### config.mk
export PLATFORM = ihp-sg13g2
export DESIGN_NAME = led_pattern_gen
export DESIGN_NICKNAME = d
export VERILOG_FILES = /design/src/rtl/led_pattern_gen.sv
export SDC_FILE = /design/constraint.sdc
export NUM_CORES = 1
export LEC_CHECK = 0
export ABC_AREA = 1
export ABC_CLOCK_PERIOD_IN_PS = 3300
export BUFFER_PORTS_ARGS = -buffer_cell sg13g2_buf_1
export CAP_MARGIN = 20
export CORE_UTILIZATION = 61
export CTS_BUF_LIST = sg13g2_buf_2 sg13g2_buf_4 sg13g2_buf_8
export CTS_CLUSTER_DIAMETER = 80
export DETAILED_ROUTE_END_ITERATION = 16
export PLACE_DENSITY = 0.88
export REMOVE_ABC_BUFFERS = 1
export SLEW_MARGIN = 25
export SYNTH_ARGS = -nofsm -noshare
export SYNTH_HDL_FRONTEND = slang
export SYNTH_SLANG_ARGS = --single-unit
### constraint.sdc
create_clock -name clk -period 3.3 [get_ports clk]
set_input_delay 0.66 -clock clk [delete_from_list [all_inputs] [get_ports clk]]
set_output_delay 0.66 -clock clk [all_outputs]
set_load 0.05 [all_outputs]
### src/rtl/led_pattern_gen.sv
// Multi-channel LED driver: per-channel OFF/ON/BLINK/BREATHE with 8-bit PWM and a ms timebase.
// Optional LED_PATTERN_SYNC_EN adds sync_n to phase-align the counters of several instances.
module led_pattern_gen #(
    parameter int unsigned CLK_HZ     = 12_000_000,
    parameter int unsigned NUM_CH     = 3,
    parameter int unsigned PERIOD_W   = 16,
    parameter int unsigned PWM_BITS   = 8,
    parameter bit          ACTIVE_LOW = 1'b1
) (
    input  logic                         clk,
    input  logic                         rst_n,
`ifdef LED_PATTERN_SYNC_EN
    input  logic                         sync_n,
`endif
    input  logic                         cfg_load,
    input  logic [2*NUM_CH-1:0]          cfg_mode,
    input  logic [PERIOD_W*NUM_CH-1:0]   cfg_half_ms,
    input  logic [PWM_BITS*NUM_CH-1:0]   cfg_bright,
    output logic [NUM_CH-1:0]            led_out,
    output logic                         tick_ms,
    output logic [NUM_CH-1:0]            blink_phase
);

    localparam int unsigned          PRE_N   = CLK_HZ / 1000;
    localparam int unsigned          PRE_W   = (PRE_N > 1) ? $clog2(PRE_N) : 1;
    localparam logic [PRE_W-1:0]     PRE_TC  = PRE_W'(PRE_N - 1);
    localparam logic [PWM_BITS-1:0]  PWM_MAX = '1;

    typedef enum logic [1:0] {
        MODE_OFF     = 2'b00,
        MODE_ON      = 2'b01,
        MODE_BLINK   = 2'b10,
        MODE_BREATHE = 2'b11
    } mode_e;

    typedef enum logic {
        DIR_UP   = 1'b0,
        DIR_DOWN = 1'b1
    } dir_e;

    logic [PRE_W-1:0]                   pre_q, pre_d;
    logic                               tick_q, tick_d;
    logic [PWM_BITS-1:0]                pwm_q, pwm_d;
    mode_e                              mode_q [NUM_CH];
    mode_e                              mode_d [NUM_CH];
    dir_e                               dir_q  [NUM_CH];
    dir_e                               dir_d  [NUM_CH];
    logic [NUM_CH-1:0][PERIOD_W-1:0]    half_q, half_d, ms_q, ms_d, eff_m1;
    logic [NUM_CH-1:0][PWM_BITS-1:0]    bright_q, bright_d, level_q, level_d, duty;
    logic [NUM_CH-1:0]                  phase_q, phase_d, led_q, led_d, step, lit;
    logic                               sync_clr;

`ifdef LED_PATTERN_SYNC_EN
    assign sync_clr = ~sync_n;
`else
    assign sync_clr = 1'b0;
`endif

    always_comb begin
        pre_d    = (pre_q == PRE_TC) ? '0 : pre_q + 1'b1;
        tick_d   = (pre_q == PRE_TC);
        pwm_d    = pwm_q + 1'b1;
        mode_d   = mode_q;
        dir_d    = dir_q;
        half_d   = half_q;
        bright_d = bright_q;
        ms_d     = ms_q;
        level_d  = level_q;
        phase_d  = phase_q;
        eff_m1   = '0;
        step     = '0;
        duty     = '0;
        lit      = '0;
        led_d    = '0;

        if (sync_clr) begin
            pre_d  = '0;
            tick_d = 1'b0;
            pwm_d  = '0;
        end

        for (int unsigned ch = 0; ch < NUM_CH; ch++) begin
            // A half-period of 0 behaves as 1 ms.
            eff_m1[ch] = (half_q[ch] == '0) ? '0 : half_q[ch] - 1'b1;
            step[ch]   = tick_q && (ms_q[ch] == eff_m1[ch]);

            case (mode_q[ch])
                MODE_BLINK, MODE_BREATHE: begin
                    if (tick_q) begin
                        ms_d[ch] = step[ch] ? '0 : ms_q[ch] + 1'b1;
                    end
                end
                default: ms_d[ch] = '0;
            endcase

            phase_d[ch] = (mode_q[ch] == MODE_BLINK) ? (phase_q[ch] ^ step[ch]) : 1'b0;

            if ((mode_q[ch] == MODE_BREATHE) && step[ch]) begin
                if (dir_q[ch] == DIR_UP) begin
                    if (level_q[ch] == PWM_MAX) dir_d[ch] = DIR_DOWN;
                    else                        level_d[ch] = level_q[ch] + 1'b1;
                end else begin
                    if (level_q[ch] == '0) dir_d[ch] = DIR_UP;
                    else                   level_d[ch] = level_q[ch] - 1'b1;
                end
            end

            if (cfg_load) begin
                mode_d[ch]   = mode_e'(cfg_mode[2*ch +: 2]);
                half_d[ch]   = cfg_half_ms[PERIOD_W*ch +: PERIOD_W];
                bright_d[ch] = cfg_bright[PWM_BITS*ch +: PWM_BITS];
                ms_d[ch]     = '0;
                phase_d[ch]  = 1'b0;
                level_d[ch]  = '0;
                dir_d[ch]    = DIR_UP;
            end

            if (sync_clr) begin
                ms_d[ch]    = '0;
                phase_d[ch] = 1'b0;
                level_d[ch] = '0;
                dir_d[ch]   = DIR_UP;
            end

            case (mode_q[ch])
                MODE_ON:      duty[ch] = bright_q[ch];
                MODE_BLINK:   duty[ch] = phase_q[ch] ? bright_q[ch] : '0;
                MODE_BREATHE: duty[ch] = level_q[ch];
                default:      duty[ch] = '0;
            endcase

            // Full-scale duty is forced lit so there is no one-cycle gap at pwm wrap.
            lit[ch]   = (duty[ch] == PWM_MAX) || (pwm_q < duty[ch]);
            led_d[ch] = lit[ch] ^ ACTIVE_LOW;
        end
    end

    always_ff @(posedge clk or negedge rst_n) begin
        if (!rst_n) begin
            pre_q    <= '0;
            tick_q   <= 1'b0;
            pwm_q    <= '0;
            half_q   <= '0;
            bright_q <= '0;
            ms_q     <= '0;
            level_q  <= '0;
            phase_q  <= '0;
            led_q    <= {NUM_CH{ACTIVE_LOW}};
            for (int unsigned ch = 0; ch < NUM_CH; ch++) begin
                mode_q[ch] <= MODE_OFF;
                dir_q[ch]  <= DIR_UP;
            end
        end else begin
            pre_q    <= pre_d;
            tick_q   <= tick_d;
            pwm_q    <= pwm_d;
            half_q   <= half_d;
            bright_q <= bright_d;
            ms_q     <= ms_d;
            level_q  <= level_d;
            phase_q  <= phase_d;
            led_q    <= led_d;
            mode_q   <= mode_d;
            dir_q    <= dir_d;
        end
    end

    assign led_out     = led_q;
    assign tick_ms     = tick_q;
    assign blink_phase = phase_q;

endmodule

=== Word-level counts from Yosys, hierarchy flattened ===
Cells that the tools add are included.

* Register bits after elaboration: 182
* Bits of input ports: 81
* Output and inout bits: 7
* Word-level logic and storage cells: 156

* Bitwise logic cells: 6
* Reduce and logical (&&, ||, !) cells: 24
* Multiplexer cells: 58
* Equal/unequal tests: 28
* Magnitude comparators: 3
* Add/subtract/negate cells: 14

{| class="wikitable"
|+ Operators by type and width
! operator !! count
|-
| 2-to-1 mux 16 bit || 15
|-
| 2-to-1 mux 8 bit || 18
|-
| one-hot mux 8 bit (3 select lines) || 3
|-
| adder 16 x 1 -> 16 bit (second input constant) || 3
|-
| == test 16 bit || 3
|-
| == test 8 bit (second input constant) || 6
|-
| logical NOT 16 bit || 3
|-
| subtractor 16 x 1 -> 16 bit (second input constant) || 3
|-
| adder 8 x 1 -> 8 bit (second input constant) || 4
|-
| inequality test 3 bit (second input constant) || 9
|-
| logical NOT 8 bit || 3
|-
| < comparator 8 bit || 3
|-
| subtractor 8 x 1 -> 8 bit (second input constant) || 3
|-
| 2-to-1 mux 1 bit || 21
|-
| adder 14 x 1 -> 14 bit (second input constant) || 1
|-
| == test 14 bit (second input constant) || 1
|-
| 2-to-1 mux 14 bit || 1
|-
| == test 2 bit (second input constant) || 6
|-
| AND reduction 3 bit || 3
|-
| == test 2 x 1 -> 1 bit (second input constant) || 3
|-
| logical AND 1 bit || 6
|-
| nonzero test 2 bit || 3
|-
| OR reduction 2 bit || 3
|-
| logical OR 1 bit || 3
|-
| 2 further kinds || 6
|}

=== Depth between registers and ports, before layout ===
* Depth in word-level cells: 8
* Depth in mapped cells: 21
* Depth with buffers taken out: 19

=== Worst setup path before layout ===
No wires, ideal clock.

* Path kind: input to register
* From: input cfg_load
* To: register ms_q[15] in the netlist's numbering
* Stages on the path: 15
* Library setup time: 0.120 ns
* Data required time: 3.180 ns
* Path buffers: 1
* Arrival: 1.919 ns
* Setup slack: 1.262 ns
* Cell sequence: buf_2 nor2_1 inv_1 nor2_1 nor4_2 nand2_1 nor2_1 nand2_1 nor2_1 nand2_1 nor2_1 nand2_1 nor2_1 xnor2_1 nor2_1

* Longest elaborated chain between the ends: 1
* Elaborated cells on any way between the ends: 2
* Classes of those cells: eq/ne (1); mux (1)

{| class="wikitable"
|+ RTL lines
! element !! RTL line !! text
|-
| from (decl) || 15 || <nowiki>input logic cfg_load,</nowiki>
|-
| inequality test 3 bit (no line) or 2-to-1 mux 16 bit (tied branches) || -- ||
|-
| to (signal assigned) || 159 || <nowiki>ms_q <= ms_d;</nowiki>
|-
| to (decl) || 48 || <nowiki>logic [NUM_CH-1:0][PERIOD_W-1:0] half_q, half_d, ms_q, ms_d, eff_m1;</nowiki>
|}

Parallel ways exist; a longest one is shown, timed or not.
A chain may end at the register's enable or synchronous reset.

=== Worst setup path after layout ===
* From: register half_q[33] in the netlist's numbering
* To: register ms_q[33] in the netlist's numbering

* Longest elaborated chain between the ends: 8
* Elaborated cells on any way between the ends: 9
* Classes of those cells: add/sub (1); eq/ne (1); mux (5); reduce/logical (2)

{| class="wikitable"
|+ RTL lines
! element !! RTL line !! text
|-
| from (decl) || 48 ||
|-
| from (signal assigned) || 157 || <nowiki>half_q <= half_d;</nowiki>
|-
| subtractor 16 x 1 -> 16 bit or logical NOT 16 bit (tied branches) || 84 || <nowiki>eff_m1[ch] = (half_q[ch] == '0) ? '0 : half_q[ch] - 1'b1;</nowiki>
|-
| 2-to-1 mux 16 bit * || 84 ||
|-
| == test 16 bit * || 85 || <nowiki>step[ch] = tick_q && (ms_q[ch] == eff_m1[ch]);</nowiki>
|-
| logical AND 1 bit * || 85 ||
|-
| 2-to-1 mux 16 bit * || 90 || <nowiki>ms_d[ch] = step[ch] ? '0 : ms_q[ch] + 1'b1;</nowiki>
|-
| 2-to-1 mux 16 bit * || 89 || <nowiki>if (tick_q) begin</nowiki>
|-
| 2-to-1 mux 16 bit * || 87 || <nowiki>case (mode_q[ch])</nowiki>
|-
| 2-to-1 mux 16 bit * || 108 || <nowiki>if (cfg_load) begin</nowiki>
|}

Every way passes the cells marked *; elsewhere a longest branch is shown, timed or not. The select of a mux whose other input is x is not followed.

==> run_results.csv <==
group,metric,value,unit
critical_path,crit_fanout,8,
synth,synthesis.area,0.0205,mm2
timing,tightest_slew,0.428,ns
layout,multi_input_comb_area,0.0100,mm2
timing,drv_fanout,1,
global_routing,gr-usage-all-layers,10.4,%
job,maxCapViolCount,0,
layout,syn2layout_area_growth,8.94,%
pwr,internal-power,4340,uW
timing,final.setup.tns,0,ns
clock_network,cts_buffer_depth,3,
synth,yosys_warnings,1,
worst_hold_path,hold_start,"mode_q[4]",
pwr,switchingPower,960,uW
timing,hold_viol_final,0,
critical_path,end_kind,"flop",
pwr,clkPwrFrac,32.7,%
floorplan,dieArea,0.0477,mm2
synth,seq_area_frac_synth,43.5,%
pwr,vdd_ir_drop_max,8.31,mV
floorplan,die_y,218,um
critical_path,cp.required,3.48,ns
timing,slew_violations,0,
critical_path,crit_arrival,2.74,ns
clock_network,cts_sinks,182,
synth,postSynthCellCount,1503,
route,drtIter0Drc,616,
critical_path,path_cells,"nor2_2, nand4_1, nor3_2, nand3_1, buf_1, buf_1, nand2_2, xnor2_1, nand2_1, nor2_1, nand3_1, nor2_2, nand2_2, nor2_2, nor2_1, inv_2, buf_1, nor3_1",
layout,n_antenna_cell,0,
route,drc,0,
clock_network,cts_resized,0,
floorplan,core_area,0.0332,mm2
route,vias,10306,
worst_hold_path,hp-class,"flop to flop",
synth,synth.avg_cell_area,13.6,um2
timing,fmax,390,MHz
placed_design,placement.io_buffers,87,
placed_design,dpl_cell_area,0.0211,mm2
run_status,status,"finished, violations left",
placed_design,dp_hpwl,29400,um
clock_network,cts_tree,"built",
route,first_pass_iters,5,
critical_path,cp_slowest_cell,"nand4_1",
clock_network,postCtsSetupRepairBufs,0,
clock_network,clockRootBuffer,"buf_8",
critical_path,rr_startpoint,"half_q[33]",
timing,rsz0062_at_grt,"false",
clock_network,clk_pin_slew,0.03,ns
pwr,comb_power_share,8.4,%
global_routing,grt_pass1_wl,61000,um
global_routing,antenna_found_initial,0,
run_status,violations,"max-fanout violations",
route,wl_per_cell,22.4,um
timing,fin_crit_sh,77.8,%
route,vias_per_cell,6.20,
floorplan,io_pins,88,
critical_path,start_kind,"flop",
layout,fill_cells,1634,
critical_path,path_class,"flop to flop",
synth,ys_types,30,
placed_design,gp_congestion,0.499,
timing,setup_violations,0,
pwr,power_density,237,mW/mm2
timing,period_needed,2.57,ns
pwr,power_frac_seq,58.9,%
layout,final_area,0.0223,mm2
pwr,switching_share,18.1,%
synth,synth_seq_cells,182,
timing,fin_worst_skew,0.00735,ns
global_routing,grt_pass1_vias,10084,
clock_network,cts_made_buffers,49,
floorplan,row_count,48,
global_routing,grt-ovfl-total,0,
floorplan,tapCellCount,0,
global_routing,grt_max_degree,17,
pwr,p_leak,0.794,uW
route,antenna_left,0,
layout,layout-drive-gt1-share,5.30,%
clock_network,htree_levels,5,
layout,nets,1734,
clock_network,hold_buffers,0,
floorplan,die_w,218,um
critical_path,slowest_delay,0.27,ns
clock_network,clkLatencyLatePin,0.31,ns
timing,maxSlewHeadroom,82.9,%
floorplan,start_util,61.8,%
critical_path,setup.worst_path.start,"half_q[33]",
layout,regArea,0.00892,mm2
route,wl,37300,um
[power groups by stage]
stage          clock network [uW]  logic [uW]  registers, uW
3_3_place_gp                    0         421           3140
3_5_place_dp                    0         437           3150
6_report                     1730         445           3120
2_1_floorplan                   0         286           3130
5_1_grt                      1840         497           3130
4_1_cts                      1750         441           3120
[worst max-delay path, delay by kind of cell, from the launching register on]
family	cells	cell delay [ns]
xor+xnor	1	0.11
buf+inv	4	0.61
flops	1	0.20
simple gates	13	1.52
[layout by cell type, fill, tap and decap left out, types with 39 or more instances in the layout]
cell and instances:
nor2_1 160, buf_8 49, o21ai_1 74, inv_1 183
nand2_1 317, dfrbpq_1 182, nand3_1 114, a22oi_1 39
nor3_1 75, xnor2_1 67, a21oi_1 40, buf_1 168
[per-layer routing]
layer / global-route usage (%) / wire [um]
Metal5: 0 / 44
Metal4: 0.323 / 1850
Metal3: 15.7 / 15600
Metal2: 27.1 / 19700
[flip-flops by register name (all words and copies together), names as in the netlist]
| register | cells |
|---|---|
| led_out | 3 |
| ms_q | 48 |
| bright_q | 24 |
| half_q | 48 |
| pwm_q | 8 |
| blink_phase | 3 |
| tick_ms | 1 |
| dir_q | 3 |
| level_q | 24 |
| mode_q | 6 |
| pre_q | 14 |
[synth_stat cells (all sizes together)]
cell,instances,area [um2]
nand2,325,2390
dfrbpq,182,8920
inv,177,971
nor2,173,1300
nand3,114,1030
nor3,83,811
o21ai,74,671
buf,69,595
xnor2,67,973
a21oi,40,363
a22oi,39,423
mux2,38,689
nor2b,25,245
nand4,23,250
xor2,21,305
nand2b,20,181
nor4,11,131
a21o,7,88.9
and3,6,76.2
and2,5,45.4
nand3b,4,50.8
[through the flow]
stage	std cells	power [uW]	worst slack, ns	hold slack, ns	utilization [%]
6_report	1661	5300	0.734	0.272	67.3
5_1_grt	1661	5470	0.425	0.282	67.3
4_1_cts	1661	5310	0.736	0.269	67.3
3_5_place_dp	1602	3580	0.685	0.266	63.7
3_3_place_gp	1602	3560	0.834	0.256	63.7
2_1_floorplan	1434	3420	0.965	0.246	-
[layout make-up]
type,instances,share of cell area (%)
Multi-Input combinational cell,1075,44.9
Sequential cell,182,39.9
Timing Repair Buffer,168,5.46
Clock buffer,49,5.17
Inverter,177,4.34
Clock inverter,10,0.244
[kinds of logic (layout without fill, tap and decap cells)]
kind of cell | Yosys count | count (layout) | synth area share (%)
simple gates | 789 | 789 | 31.8
buf+inv | 246 | 404 | 7.63
xor+xnor | 88 | 88 | 6.23
mux | 38 | 38 | 3.36
compound gates | 160 | 160 | 7.54
flops | 182 | 182 | 43.5
[worst paths after layout]
kind / end / slack, ns / depth (start not counted)
min in group asynchronous: bright_q[5] / 0.93 / 2
max in group asynchronous: bright_q[22] / 1.75 / 5
hold / removal: blink_phase[0] / 0.27 / 1
setup / recovery: ms_q[33] / 0.73 / 18
hold reg to reg: blink_phase[0] / 0.27 / 1
setup reg to reg: ms_q[33] / 0.73 / 18
Note: power is estimated with default switching activity, not from simulation.
